$ cat src/rtl/uart_note_queue.sv
// Byte-driven note sequencer: queues UART note/duration bytes and plays them as timed notes.
// Optional: define UART_NOTE_QUEUE_GAP_EN to insert a 10 ms silence after every note.
module uart_note_queue #(
   parameter int CLK_FREQ = 12000000,
   parameter int DEPTH    = 16
) (
   input  logic                     sys_clk,
   input  logic                     sys_rst_n,
   input  logic                     rx_done,
   input  logic [7:0]               rx_data,
   input  logic                     play_en,
   output logic [4:0]               note_out,
   output logic                     busy,
   output logic [$clog2(DEPTH):0]   fifo_count,
   output logic                     overflow
);

   localparam int TICK_DIV = CLK_FREQ / 1000;
   localparam int PW       = $clog2(DEPTH);
   localparam int TW       = (TICK_DIV > 1) ? $clog2(TICK_DIV) : 1;
   localparam int MW       = 12;

`ifdef UART_NOTE_QUEUE_GAP_EN
   typedef enum logic [1:0] {IDLE, LOAD, PLAY, GAP} state_t;
`else
   typedef enum logic [1:0] {IDLE, LOAD, PLAY} state_t;
`endif

   function automatic logic [MW-1:0] dur_ms(input logic [2:0] dur);
      case (dur)
         3'd2:    dur_ms = MW'(500);
         3'd3:    dur_ms = MW'(1000);
         3'd4:    dur_ms = MW'(2000);
         3'd5:    dur_ms = MW'(4000);
         default: dur_ms = MW'(200);
      endcase
   endfunction

   state_t          state;
   logic            rx_d0, rx_d1;
   logic [7:0]      rx_byte;
   logic [7:0]      mem [DEPTH];
   logic [PW-1:0]   wr_ptr, rd_ptr;
   logic [7:0]      rd_entry;
   logic [MW-1:0]   ms_len, ms_cnt;
   logic [TW-1:0]   tick_cnt;
   logic            byte_evt, flush, wr_req, full, pop, wr_en, wr_drop, tick_last;

   // Stage 0: rx_done edge detection; the byte is captured while rx_done is high
   always_ff @(posedge sys_clk or negedge sys_rst_n) begin
      if (!sys_rst_n) begin
         rx_d0 <= 1'b0;
         rx_d1 <= 1'b0;
      end else begin
         rx_d0 <= rx_done;
         rx_d1 <= rx_d0;
      end
   end

   always_ff @(posedge sys_clk) begin
      if (rx_done) rx_byte <= rx_data;
   end

   assign byte_evt  = rx_d0 & ~rx_d1;
   assign flush     = byte_evt & (rx_byte[2:0] == 3'd0);
   assign wr_req    = byte_evt & (rx_byte[2:0] != 3'd0);
   assign full      = (fifo_count == (PW+1)'(DEPTH));
   assign pop       = (state == LOAD) & (fifo_count != '0) & ~flush;
   assign wr_en     = wr_req & (~full | pop);
   assign wr_drop   = wr_req & full & ~pop;
   assign rd_entry  = mem[rd_ptr];
   assign tick_last = (tick_cnt == TW'(TICK_DIV - 1));
   assign busy      = (state != IDLE);

   // Stage 1: FIFO storage and bookkeeping
   always_ff @(posedge sys_clk) begin
      if (wr_en) mem[wr_ptr] <= rx_byte;
   end

   always_ff @(posedge sys_clk or negedge sys_rst_n) begin
      if (!sys_rst_n) begin
         wr_ptr     <= '0;
         rd_ptr     <= '0;
         fifo_count <= '0;
         overflow   <= 1'b0;
      end else if (flush) begin
         wr_ptr     <= '0;
         rd_ptr     <= '0;
         fifo_count <= '0;
         overflow   <= 1'b0;
      end else begin
         if (wr_en) wr_ptr <= wr_ptr + 1'b1;
         if (pop)   rd_ptr <= rd_ptr + 1'b1;
         case ({wr_en, pop})
            2'b10:   fifo_count <= fifo_count + 1'b1;
            2'b01:   fifo_count <= fifo_count - 1'b1;
            default: fifo_count <= fifo_count;
         endcase
         if (wr_drop) overflow <= 1'b1;
      end
   end

   // Stage 2: playback FSM; flush outranks play_en, which outranks timing
   always_ff @(posedge sys_clk or negedge sys_rst_n) begin
      if (!sys_rst_n) begin
         state    <= IDLE;
         note_out <= 5'd0;
         ms_len   <= '0;
         ms_cnt   <= '0;
         tick_cnt <= '0;
      end else if (flush) begin
         state    <= IDLE;
         note_out <= 5'd0;
         ms_cnt   <= '0;
         tick_cnt <= '0;
      end else if (state != IDLE && !play_en) begin
         state    <= IDLE;
         note_out <= 5'd0;
         ms_cnt   <= '0;
         tick_cnt <= '0;
      end else begin
         case (state)
            IDLE: begin
               note_out <= 5'd0;
               if (play_en && fifo_count != '0) state <= LOAD;
            end
            LOAD: begin
               note_out <= rd_entry[7:3];
               ms_len   <= dur_ms(rd_entry[2:0]);
               ms_cnt   <= '0;
               tick_cnt <= '0;
               state    <= PLAY;
            end
            PLAY: begin
               if (tick_last) begin
                  tick_cnt <= '0;
                  if (ms_cnt == ms_len - 1'b1) begin
                     ms_cnt <= '0;
`ifdef UART_NOTE_QUEUE_GAP_EN
                     state    <= GAP;
                     note_out <= 5'd0;
`else
                     if (fifo_count != '0) begin
                        state <= LOAD;
                     end else begin
                        state    <= IDLE;
                        note_out <= 5'd0;
                     end
`endif
                  end else begin
                     ms_cnt <= ms_cnt + 1'b1;
                  end
               end else begin
                  tick_cnt <= tick_cnt + 1'b1;
               end
            end
`ifdef UART_NOTE_QUEUE_GAP_EN
            GAP: begin
               note_out <= 5'd0;
               if (tick_last) begin
                  tick_cnt <= '0;
                  if (ms_cnt == MW'(9)) begin
                     ms_cnt <= '0;
                     state  <= (fifo_count != '0) ? LOAD : IDLE;
                  end else begin
                     ms_cnt <= ms_cnt + 1'b1;
                  end
               end else begin
                  tick_cnt <= tick_cnt + 1'b1;
               end
            end
`endif
            default: begin
               state    <= IDLE;
               note_out <= 5'd0;
            end
         endcase
      end
   end

endmodule

$ cat config.mk
export PLATFORM = asap7
export DESIGN_NAME = uart_note_queue
export DESIGN_NICKNAME = d
export VERILOG_FILES = /design/src/rtl/uart_note_queue.sv
export SDC_FILE = /design/constraint.sdc
export NUM_CORES = 1
export LEC_CHECK = 0
export BUFFER_PORTS_ARGS = -buffer_cell BUFx2_ASAP7_75t_R
export CAP_MARGIN = 20
export CORE_UTILIZATION = 57
export CORNER = BC
export DETAILED_ROUTE_END_ITERATION = 8
export HOLD_SLACK_MARGIN = 6.0
export PLACE_DENSITY_LB_ADDON = 0.1
export SETUP_SLACK_MARGIN = 10.0
export SYNTH_ARGS = -nofsm -noshare
export SYNTH_HDL_FRONTEND = slang
export SYNTH_SLANG_ARGS = --single-unit
$ cat constraint.sdc
# times in ps, capacitances in fF
create_clock -name sys_clk -period 270 [get_ports sys_clk]
set_input_delay 13.5 -clock sys_clk [delete_from_list [all_inputs] [get_ports sys_clk]]
set_output_delay 13.5 -clock sys_clk [all_outputs]
set_load 5 [all_outputs]
==> results of run 1 <==
[cell type report]
class                           count  area (sq um)  share of cell area (%)
Multi-Input combinational cell    708          71.6                    44.0
Sequential cell                   195          62.0                    38.1
Timing Repair Buffer              133          10.8                    6.65
Inverter                          105          4.64                    2.85
Clock buffer                       20          4.48                    2.75
Tap cell                          116          3.38                    2.08
Clock inverter                     12          3.12                    1.92
Tie cell                           59          2.58                    1.59
[layer usage]
metal / part of all wire [%] / up-vias / wire length [um]
M1: - / 3836 / -
M2: 41 / 5491 / 1160
M3: 50 / 448 / 1410
M4: 8.0 / 27 / 226
M5: 0.96 / 0 / 27
M6: 0 / 0 / 0
M7: 0 / - / 0
[state kept, by name, summed over array words and instances, names as in the netlist]
name / flops
ms_cnt: 12
ms_len: 10
fifo_count: 5
overflow: 1
tick_cnt: 14
rd_ptr: 4
wr_ptr: 4
state: 2
note_out: 5
rx_byte: 8
rx_d0: 1
mem: 128
rx_d1: 1
[cells in the final DEF (no fill, tap or decap), types with 19 or more instances in the layout]
cell type / n
DFFHQNx1_ASAP7_75t_R: 136
NOR2x1_ASAP7_75t_R: 22
AO21x1_ASAP7_75t_R: 42
AND2x2_ASAP7_75t_R: 89
TIEHIx1_ASAP7_75t_R: 59
OA21x2_ASAP7_75t_R: 72
BUFx2_ASAP7_75t_R: 73
NAND2x1_ASAP7_75t_R: 132
INVx1_ASAP7_75t_R: 104
OR2x2_ASAP7_75t_R: 19
OR3x1_ASAP7_75t_R: 44
AOI21x1_ASAP7_75t_R: 76
OA211x2_ASAP7_75t_R: 51
DFFASRHQNx1_ASAP7_75t_R: 59
BUFx3_ASAP7_75t_R: 56
AND3x1_ASAP7_75t_R: 48
[through the flow]
step,TNS [ps],cells
floorplan,-15.4,1146
global placement,0,1253
detailed placement,0,1253
CTS,0,1335
global route,0,1348
finish,0,1348
[worst max-delay path, stage by stage, from the launching register on]
cell and delay, ps:
DFFASRHQNx1_ASAP7_75t_R 49, AND5x1_ASAP7_75t_R 22, OR3x1_ASAP7_75t_R 23, BUFx3_ASAP7_75t_R 20, AO21x1_ASAP7_75t_R 25, OR4x1_ASAP7_75t_R 47, NOR2x2_ASAP7_75t_R 32, OA21x2_ASAP7_75t_R 24
[power by group through the flow]
stage,Combinational (mW),Sequential [mW],Clock (mW)
CTS,2.17,1.95,1.00
floorplan,1.97,1.92,0
global placement,2.14,1.98,0
finish,2.25,1.94,0.995
detailed placement,2.14,1.98,0
global route,2.35,1.96,1.03
[logic make-up (layout without fill, tap and decap cells)]
group                      count (synthesis)  in the layout  synth area share [%]
adders and majority gates                  2              2                 0.282
buffers and inverters                    185            270                  7.68
DFF                                      195            195                  42.9
xor gates and xnor gates                  24             24                  2.67
other                                      1             59                0.0303
AOI/OAI and AO/OA                        276            277                  20.9
and+or+nand+nor                          405            405                  25.5
[worst paths after layout]
path	from	end	slack, ps
max in group asynchronous	sys_rst_n	ms_cnt[3]	196
worst max register to register	fifo_count[0]	mem[15][5]	13
worst min register to register	mem[14][0]	mem[14][0]	36
worst max-delay path	fifo_count[0]	mem[15][5]	13
min in group asynchronous	sys_rst_n	ms_cnt[2]	15
worst min-delay path	rx_data[6]	rx_byte[6]	10
[repair_timing]
action                                 CTS  global route
setup buffers                            0            11
setup endpoints to repair                1            19
cloned                                   0             2
hold buffers                            50             0
endpoints found under the hold margin   78             0
pin swaps                                2             9
resized for setup                        0             4
==> implementation parameters, run 1 <==
Parameter                              Value

Clocking
  TritonCTS sink count ... 195
  Number of buffers on the longest clock path ... 2
  Root Buffer Master ... BUFx4_ASAP7_75t_R
  Clock buffers created by TritonCTS ... 17
  Clock latency at the later pin of the worst-skew pair ... 67 ps
  Clock transition at the registers of the reported paths ... 16 ps
  CTS H-tree lvls ... 4
  CTS tree ... built

Synth
  Avg Cell Area, Syn ... 0.133 sq um
  Post-synthesis cell type with the largest combined area ... DFFHQNx1_ASAP7_75t_R
  Flip-flop and latch count after synthesis ... 195
  Total standard cell area after synthesis ... 145 sq um
  Top FF cell, synth ... DFFHQNx1_ASAP7_75t_R
  Commonest cells in the netlist ... DFFHQNx1_ASAP7_75t_R (136), NAND2x1_ASAP7_75t_R (132), INVx1_ASAP7_75t_R (104)
  Asr flop ratio synth ... 30.3%
  Count of synthesis-stage warnings from yosys ... 1
  Largest cells by area after synthesis ... DFFHQNx1_ASAP7_75t_R (27%), DFFASRHQNx1_ASAP7_75t_R (15%), NAND2x1_ASAP7_75t_R (8.0%)
  Most frequent cell after synthesis ... DFFHQNx1_ASAP7_75t_R
  Number of unique standard cell types used by synthesis ... 41
  Instance count of the mapped netlist ... 1088
  Top cell type's share of synthesized area ... 27.4%
  Sequential element share of the synthesized area ... 42.9%

Final layout
  Layout filler cell count ... 1270
  Fraction of layout cells with a size suffix above 1 ... 34.9%
  Fraction of the core area covered by cells at the end of the flow ... 65.4%
  Net count, final ... 1233
  Area growth from synthesis to final layout ... 12.5%
  Post-route design area ... 163 sq um
  Antenna Diode Count ... 0

Global route
  Overall track demand over capacity in global routing ... 10.6%
  M2 routing resource usage after global routing ... 26.5%
  M4 track utilization from global routing ... 2.28%
  Grt ovf ... 0
  Maximum number of pins on one net before global-route repair ... 56
  Busiest layer in global routing ... M2
  M3 Use GR ... 21.3%
  Via count of the first global-routing pass ... 8727
  First-pass GRT wire length ... 4.41 mm

Flow run
  Reported max-cap violation count ... 0

Pwr
  Sum of internal, switching and leakage power ... 5.18 mW
  Internal power component ... 3.33 mW
  Switching Share ... 35.8%
  Share of total power in sequential cells ... 37.4%
  Leak ... 100 nW
  Relative contribution of combinational cells to total power ... 43.4%
  Cell area power density ... 31900 mW/mm^2
  Net switching power figure ... 1.85 mW
  Power share of the clock group ... 19.2%
  IR drop worst, VDD ... 12200 uV

STA
  Setup repair after global routing missed its margin ... true
  Setup Skew ... 5.63 ps
  Max Clock Freq ... 3890 MHz
  Period minus WS final ... 257 ps
  Final worst-path cycle share ... 95.1%
  Max Slew Vio Count ... 0
  Fin. Hold Viols ... 0
  Max-Slew Margin vs Limit ... 50.1%
  Number of endpoints failing setup at the final stage ... 0
  Final hold slack ... 9.72 ps
  Actual slew at the worst max-slew pin ... 160 ps
  Final worst-path setup slack ... 13.2 ps

Worst hold path
  WHS Path Cells ... 6
  Class of the tightest hold or removal check ... primary input to register

Floorplanning
  Die extent in y ... 17.9 um
  Standard-cell rows ... 58
  Effective utilization at floorplan ... 58.1%
  Die Span X ... 17.9 um
  Top-Level Pins ... 24
  Core Footprint ... 249 sq um
  Total die area ... 321 sq um

Placed design
  Placed standard-cell area ... 150 sq um
  Final Wtd Congestion ... 0.575
  Number of buffers inserted by port buffering ... 23
  Dpl ws ... 10.8 ps
  Hpwl dp ... 1.90 mm

Run status
  Outcome ... finished, final reports clean

Critical path
  Required time reported for the critical path endpoint ... 326 ps
  Arrival time reported for the critical path endpoint ... 313 ps
  Element type at the critical path start ... register
  Logic depth of the worst register-to-register path ... 7
  Largest fanout on the critical path ... 14
  CP endpoint kind ... register
  Crit Path Class ... register to register

Drt
  Detail Route Antenna Nets ... 0
  Number of search-and-repair iterations in the first detailed-routing pass ... 4
  Drt total wl ... 2.82 mm
  Vias/cell ... 7.27
  Drc violations ... 0
  Starting DRC count in detailed routing ... 172
  Vias ... 9802
  WL per Instance ... 2.09 um
No activity file was read; power rests on OpenSTA's default activity.
==> run 2: changes to the inputs <==
--- a/config.mk
+++ b/config.mk
@@ -12,6 +12,7 @@
 export DETAILED_ROUTE_END_ITERATION = 8
 export HOLD_SLACK_MARGIN = 6.0
 export PLACE_DENSITY_LB_ADDON = 0.1
+export RECOVER_POWER = 100
 export SETUP_SLACK_MARGIN = 10.0
 export SYNTH_ARGS = -nofsm -noshare
 export SYNTH_HDL_FRONTEND = slang
==> constraint.sdc (replaced) <==
# times in ps, capacitances in fF
create_clock -name sys_clk -period 270 [get_ports sys_clk]
set_input_delay 13.5 -clock sys_clk [delete_from_list [all_inputs] [get_ports sys_clk]]
set_output_delay 13.5 -clock sys_clk [all_outputs]
set_load 1 [all_outputs]
==> run 2 against run 1 <==
  * Sequential share of layout area is 0.35 points higher
  * Routed wire length is 0.14% higher
  * Die area stayed put
  * Combinational power is 4% lower
  * First-iteration DRC count is 19% higher
  * Via count is 0.17% higher
  * Register-to-register slack worse by 3 ps
  * Fmax is 1.2% lower
  * Core utilization is 0.59 points lower
  * Critical path type unchanged
  * Largest cell class unchanged
  * Highest routed layer unchanged
==> implementation parameters, run 2 (synthesized netlist as in run 1, its figures left out) <==
Parameter                              Value

Final layout
  Net count, final ... 1233
  Final non-filler cell total ... 1348
  Most used cells in the layout excluding fill and tap cells ... DFFHQNx1_ASAP7_75t_R (136), NAND2x1_ASAP7_75t_R (132), BUFx2_ASAP7_75t_R (107)
  Fraction of layout cells with a size suffix above 1 ... 34.5%
  Layout filler cell count ... 1312
  Biggest regs ... mem x128, tick_cnt x14, ms_cnt x12
  Area growth from synthesis to final layout ... 11.5%
  Flip-flop count of the largest register, all copies and words added ... 128
  Most frequent standard cell in the layout excluding fill and tap cells ... DFFHQNx1_ASAP7_75t_R
  Reg with most FFs ... mem
  Fraction of the core area covered by cells at the end of the flow ... 64.8%
  Antenna Diode Count ... 0

Critical path
  Crit Path Class ... register to register
  Cells along the critical path ... AND5x1, OR3x1, BUFx3, AO21x1, OR4x1, NOR2x1, OR2x2
  Largest fanout on the critical path ... 10
  Element type at the critical path start ... register
  Required time reported for the critical path endpoint ... 319 ps
  Number of buffers and inverters on the critical path ... 1
  Top cell family by delay on the critical path ... simple AND/OR/NAND/NOR gates
  CP endpoint kind ... register
  CP max stage delay ... 50 ps
  Arrival time reported for the critical path endpoint ... 309 ps
  Worst path slowest cell ... DFFASRHQNx1_ASAP7_75t_R

Global route
  First-pass GRT wire length ... 4.50 mm
  Maximum number of pins on one net before global-route repair ... 34
  Via count of the first global-routing pass ... 8830
  Grt ovf ... 0
  Overall track demand over capacity in global routing ... 10.9%

STA
  Period minus WS final ... 260 ps
  Actual slew at the worst max-slew pin ... 166 ps
  Setup repair after global routing missed its margin ... true
  Final worst-path cycle share ... 96.3%
  Max Slew Vio Count ... 0
  Setup Skew ... 5.59 ps
  Max-Slew Margin vs Limit ... 48.1%
  Fin. Hold Viols ... 0
  Number of endpoints failing setup at the final stage ... 0
  Max Clock Freq ... 3850 MHz
  Final worst-path setup slack ... 10.0 ps

Pwr
  Cell area power density ... 31300 mW/mm^2
  Leak ... 98.1 nW
  IR drop worst, VDD ... 11600 uV

Clocking
  CTS tree ... built
  TritonCTS sink count ... 195
  CTS H-tree lvls ... 4
  Root Buffer Master ... BUFx4_ASAP7_75t_R
  Setup bufs post-CTS ... 0
  Number of buffers on the longest clock path ... 2
  Clock latency at the later pin of the worst-skew pair ... 66 ps
  Clock transition at the registers of the reported paths ... 14 ps
  Clock buffers created by TritonCTS ... 17

Drt
  WL per Instance ... 2.10 um
  Vias/cell ... 7.28
  Drt total wl ... 2.83 mm
  Drc violations ... 0
  Vias ... 9819
  Number of search-and-repair iterations in the first detailed-routing pass ... 4
  Detail Route Antenna Nets ... 0
  Starting DRC count in detailed routing ... 205

Placed design
  Placed cell count ... 1255
  Hpwl dp ... 1.96 mm
  Final Wtd Congestion ... 0.559
  Number of buffers inserted by port buffering ... 23
  Dpl ws ... 13.8 ps

Floorplanning
  Total die area ... 321 sq um
  Die extent in y ... 17.9 um
  Standard-cell rows ... 58
  Effective utilization at floorplan ... 58.1%
  Core Footprint ... 249 sq um
  Top-Level Pins ... 24
  Die Span X ... 17.9 um

Run status
  Outcome ... finished, final reports clean

Worst hold path
  Class of the tightest hold or removal check ... primary input to register

Flow run
  Reported max-cap violation count ... 0
run 2: cell types whose count changed in the layout (fill, tap and decap cells not counted), sizes merged:
cell	before	now
BUF	153	154
CKINVDC	8	7
AO21	44	43
INV	109	110
run 2: layout make-up:
type | count | area [sq um] | share of cell area [%]
inverters | 105 | 4.64 | 2.88
flip-flops and latches | 195 | 62.0 | 38.5
well taps | 116 | 3.38 | 2.10
repair buffers | 134 | 10.4 | 6.42
clock buffers | 20 | 4.32 | 2.68
clock inverters | 12 | 2.68 | 1.67
tie cells | 59 | 2.58 | 1.60
multi-input cells | 707 | 71.2 | 44.2
run 2: power breakdown:
part	leakage, nW	internal [mW]	switching, mW
Clock	5.21	0.491	0.460
Combinational	66.9	1.10	1.05
Sequential	26.0	1.66	0.277
Total	98.1	3.25	1.79
run 2: what timing repair did:
item,4_1_cts,5_1_grt
hold buffers,61,0
setup endpoints to repair,0,16
gates resized for setup,0,3
endpoints found under the hold margin,73,0
run 2: final timing paths:
| path | start | end | slack, ps | depth (start not counted) |
|---|---|---|---|---|
| max in group asynchronous | sys_rst_n | ms_len[8] | 187 | 8 |
| worst min register to register | mem[14][1] | mem[14][1] | 35 | 1 |
| worst min-delay path | play_en | state[0] | 9 | 6 |
| min in group asynchronous | sys_rst_n | ms_len[2] | 11 | 7 |
| worst max-delay path | fifo_count[0] | wr_ptr[3] | 10 | 7 |
| worst max register to register | fifo_count[0] | wr_ptr[3] | 10 | 7 |
run 2: metrics by stage:
step,cell area [sq um],TNS [ps],hold slack [ps],power (mW)
finish,161,0,9.03,5.04
global route,161,0,6.36,5.19
CTS,162,0,6.81,5.06
detailed placement,150,0,28.2,4.10
global placement,150,0,28.0,4.09
floorplan,147,-15.3,-3.40,3.85
run 2: layer usage:
layer / GRT usage [%] / wire (um) / vias to the layer above
M6: 0 / 0 / 0
M7: 0 / 0 / -
M4: 1.95 / 216 / 23
M2: 26.5 / 1140 / 5512
M3: 22.7 / 1440 / 450
M5: 1.54 / 26 / 0
M1: - / - / 3834
run 2: worst register-to-register path, stage delays in order, from the launching register on:
cell                     delay [ps]
DFFASRHQNx1_ASAP7_75t_R          50
AND5x1_ASAP7_75t_R               24
OR3x1_ASAP7_75t_R                23
BUFx3_ASAP7_75t_R                19
AO21x1_ASAP7_75t_R               25
OR4x1_ASAP7_75t_R                45
NOR2x1_ASAP7_75t_R               36
OR2x2_ASAP7_75t_R                24
==> run 3: changes to the inputs <==
--- a/config.mk
+++ b/config.mk
@@ -7,13 +7,15 @@
 export LEC_CHECK = 0
 export BUFFER_PORTS_ARGS = -buffer_cell BUFx2_ASAP7_75t_R
 export CAP_MARGIN = 20
-export CORE_UTILIZATION = 57
+export CORE_UTILIZATION = 58
 export CORNER = BC
+export CTS_BUF_LIST = BUFx4_ASAP7_75t_R
 export DETAILED_ROUTE_END_ITERATION = 8
-export HOLD_SLACK_MARGIN = 6.0
+export HOLD_SLACK_MARGIN = 8.0
 export PLACE_DENSITY_LB_ADDON = 0.1
 export RECOVER_POWER = 100
 export SETUP_SLACK_MARGIN = 10.0
 export SYNTH_ARGS = -nofsm -noshare
 export SYNTH_HDL_FRONTEND = slang
 export SYNTH_SLANG_ARGS = --single-unit
+export TNS_END_PERCENT = 30
==> run 3 against run 2 <==
  * Clock-buffer cell count fell by 2
  * Largest power group unchanged
  * Final area fell by 2.4%
  * Register-to-register slack improved by 2 ps
==> implementation parameters, run 3 (synthesized netlist as in run 1, its figures left out) <==
Parameter                              Value

Critical path
  Required time reported for the critical path endpoint ... 315 ps
  Largest fanout on the critical path ... 10
  Number of buffers and inverters on the critical path ... 3
  Worst path slowest cell ... DFFASRHQNx1_ASAP7_75t_R
  Cell repeated most along the worst path ... BUFx2_ASAP7_75t_R
  CP max stage delay ... 53 ps
  CP endpoint kind ... register
  Element type at the critical path start ... register
  Arrival time reported for the critical path endpoint ... 303 ps
  Top cell family by delay on the critical path ... simple AND/OR/NAND/NOR gates
  Cells along the critical path ... INVx1, OR3x1, BUFx2, AO21x1, BUFx2, OR4x1, AND2x2, AOI21x1
  Crit Path Class ... register to register

Placed design
  Placed standard-cell area ... 150 sq um
  Final Wtd Congestion ... 0.569
  Dpl ws ... 10.6 ps
  Hpwl dp ... 1.90 mm
  Number of buffers inserted by port buffering ... 23
  Placed cell count ... 1251

Floorplanning
  Die Span X ... 17.8 um
  Core Footprint ... 246 sq um
  Top-Level Pins ... 24
  Standard-cell rows ... 58
  Total die area ... 316 sq um
  Die extent in y ... 17.8 um
  Effective utilization at floorplan ... 58.7%

Global route
  Maximum number of pins on one net before global-route repair ... 47
  Busiest layer in global routing ... M2
  Via count of the first global-routing pass ... 8674
  M3 Use GR ... 22.1%
  Grt ovf ... 0
  First-pass GRT wire length ... 4.37 mm
  Overall track demand over capacity in global routing ... 10.5%
  M4 track utilization from global routing ... 1.55%
  M2 routing resource usage after global routing ... 25.7%

STA
  Final worst-path cycle share ... 95.5%
  Number of endpoints failing setup at the final stage ... 0
  Max-Slew Margin vs Limit ... 51.1%
  Max Slew Vio Count ... 0
  Actual slew at the worst max-slew pin ... 156 ps
  Setup Skew ... 6.40 ps
  Setup repair after global routing missed its margin ... true
  Fin. Hold Viols ... 0
  Period minus WS final ... 258 ps
  Final hold slack ... 11.5 ps
  Final worst-path setup slack ... 12.3 ps
  Max Clock Freq ... 3880 MHz

Clocking
  Clock latency at the later pin of the worst-skew pair ... 60 ps
  CTS H-tree lvls ... 4
  Clock buffers created by TritonCTS ... 17
  Quantity of gates resized following cts ... 0
  CTS tree ... built
  Number of buffers on the longest clock path ... 2
  Clock transition at the registers of the reported paths ... 24 ps
  TritonCTS sink count ... 195
  Root Buffer Master ... BUFx4_ASAP7_75t_R

Pwr
  IR drop worst, VDD ... 10100 uV
  Cell area power density ... 30000 mW/mm^2
  Leak ... 94.8 nW
  Sum of internal, switching and leakage power ... 4.71 mW

Final layout
  Net count, final ... 1220
  Flip-flop count of the largest register, all copies and words added ... 128
  Post-route design area ... 157 sq um
  Final non-filler cell total ... 1335
  Reg with most FFs ... mem
  Biggest regs ... mem x128, tick_cnt x14, ms_cnt x12
  Most used cells in the layout excluding fill and tap cells ... DFFHQNx1_ASAP7_75t_R (136), NAND2x1_ASAP7_75t_R (132), INVx1_ASAP7_75t_R (104)
  Antenna Diode Count ... 0
  Fraction of layout cells with a size suffix above 1 ... 33.9%
  Area growth from synthesis to final layout ... 8.84%
  Most frequent standard cell in the layout excluding fill and tap cells ... DFFHQNx1_ASAP7_75t_R

Run status
  Outcome ... finished, final reports clean

Drt
  Drt total wl ... 2.71 mm
  Wire length on M3 ... 1.39 mm
  Vias/cell ... 7.21
  Starting DRC count in detailed routing ... 192
  Amount of wire on M4 after detailed routing ... 169 um
  Drc violations ... 0
  WL per Instance ... 2.03 um
  Vias ... 9630
  Number of search-and-repair iterations in the first detailed-routing pass ... 4
  Total routed wire length on the M2 layer ... 1.13 mm
  Detail Route Antenna Nets ... 0

Worst hold path
  Class of the tightest hold or removal check ... primary input to register

Flow run
  Reported max-cap violation count ... 0
run 3: changes by cell type in the layout (fill, tap and decap cells not counted), moves of 2 or more:
cell	change
BUFx10_ASAP7_75t_R	-16
BUFx2_ASAP7_75t_R	-11
BUFx4_ASAP7_75t_R	+17
INVx6_ASAP7_75t_R	+2
INVx2_ASAP7_75t_R	+2
INVx8_ASAP7_75t_R	+2
BUFx3_ASAP7_75t_R	-2
BUFx24_ASAP7_75t_R	-2
run 3: worst paths after layout:
kind	slack [ps]	from	depth (start not counted)	end
max	12	state[1]	8	mem[12][5]
min	12	play_en	4	ms_cnt[4]
max reg2reg	12	state[1]	8	mem[12][5]
min reg2reg	35	mem[14][2]	1	mem[14][2]
max in group asynchronous	185	sys_rst_n	5	tick_cnt[13]
min in group asynchronous	14	sys_rst_n	4	tick_cnt[1]
run 3: where the power goes:
part / switching [mW] / internal [mW] / total, mW
clock network: 0.432 / 0.206 / 0.637
logic: 1.04 / 1.10 / 2.14
registers: 0.283 / 1.65 / 1.94
total: 1.76 / 2.96 / 4.71
run 3: final cells by class:
cell class | instances | area, sq um
clock inverter | 14 | 2.30
sequential | 195 | 62.0
tie | 59 | 2.58
tap | 116 | 3.38
clock buffer | 18 | 1.84
multi-input combinational | 707 | 71.3
inverter | 105 | 4.64
fill | 1347 | 88.8
timing repair buffer | 121 | 9.30
run 3: tightest hold or removal path, stage by stage:
cell	delay, ps
BUFx2_ASAP7_75t_R	11
BUFx2_ASAP7_75t_R	15
AND4x1_ASAP7_75t_R	22
AO32x1_ASAP7_75t_R	21
run 3: per-stage QoR:
stage	utilization, %	setup TNS (ps)
2_1_floorplan	-	-14.2
3_5_place_dp	60.9	0
3_3_place_gp	60.9	0
5_1_grt	63.9	0
4_1_cts	64.0	0
6_report	63.9	0
run 3: routing by layer:
metal,part of all wire [%],up-vias
M4,6.2,26
M1,-,3808
M2,41,5389
M3,51,407
M6,0,0
M5,0.96,0
M7,0,-
run 3: timing repair:
item / in CTS / in global routing
hold endpoints to repair: 73 / 0
hold buffers: 48 / 0
endpoints found under the setup margin: 1 / 2
setup buffers: 1 / 2
pin swaps: 0 / 3
cloned: 0 / 1
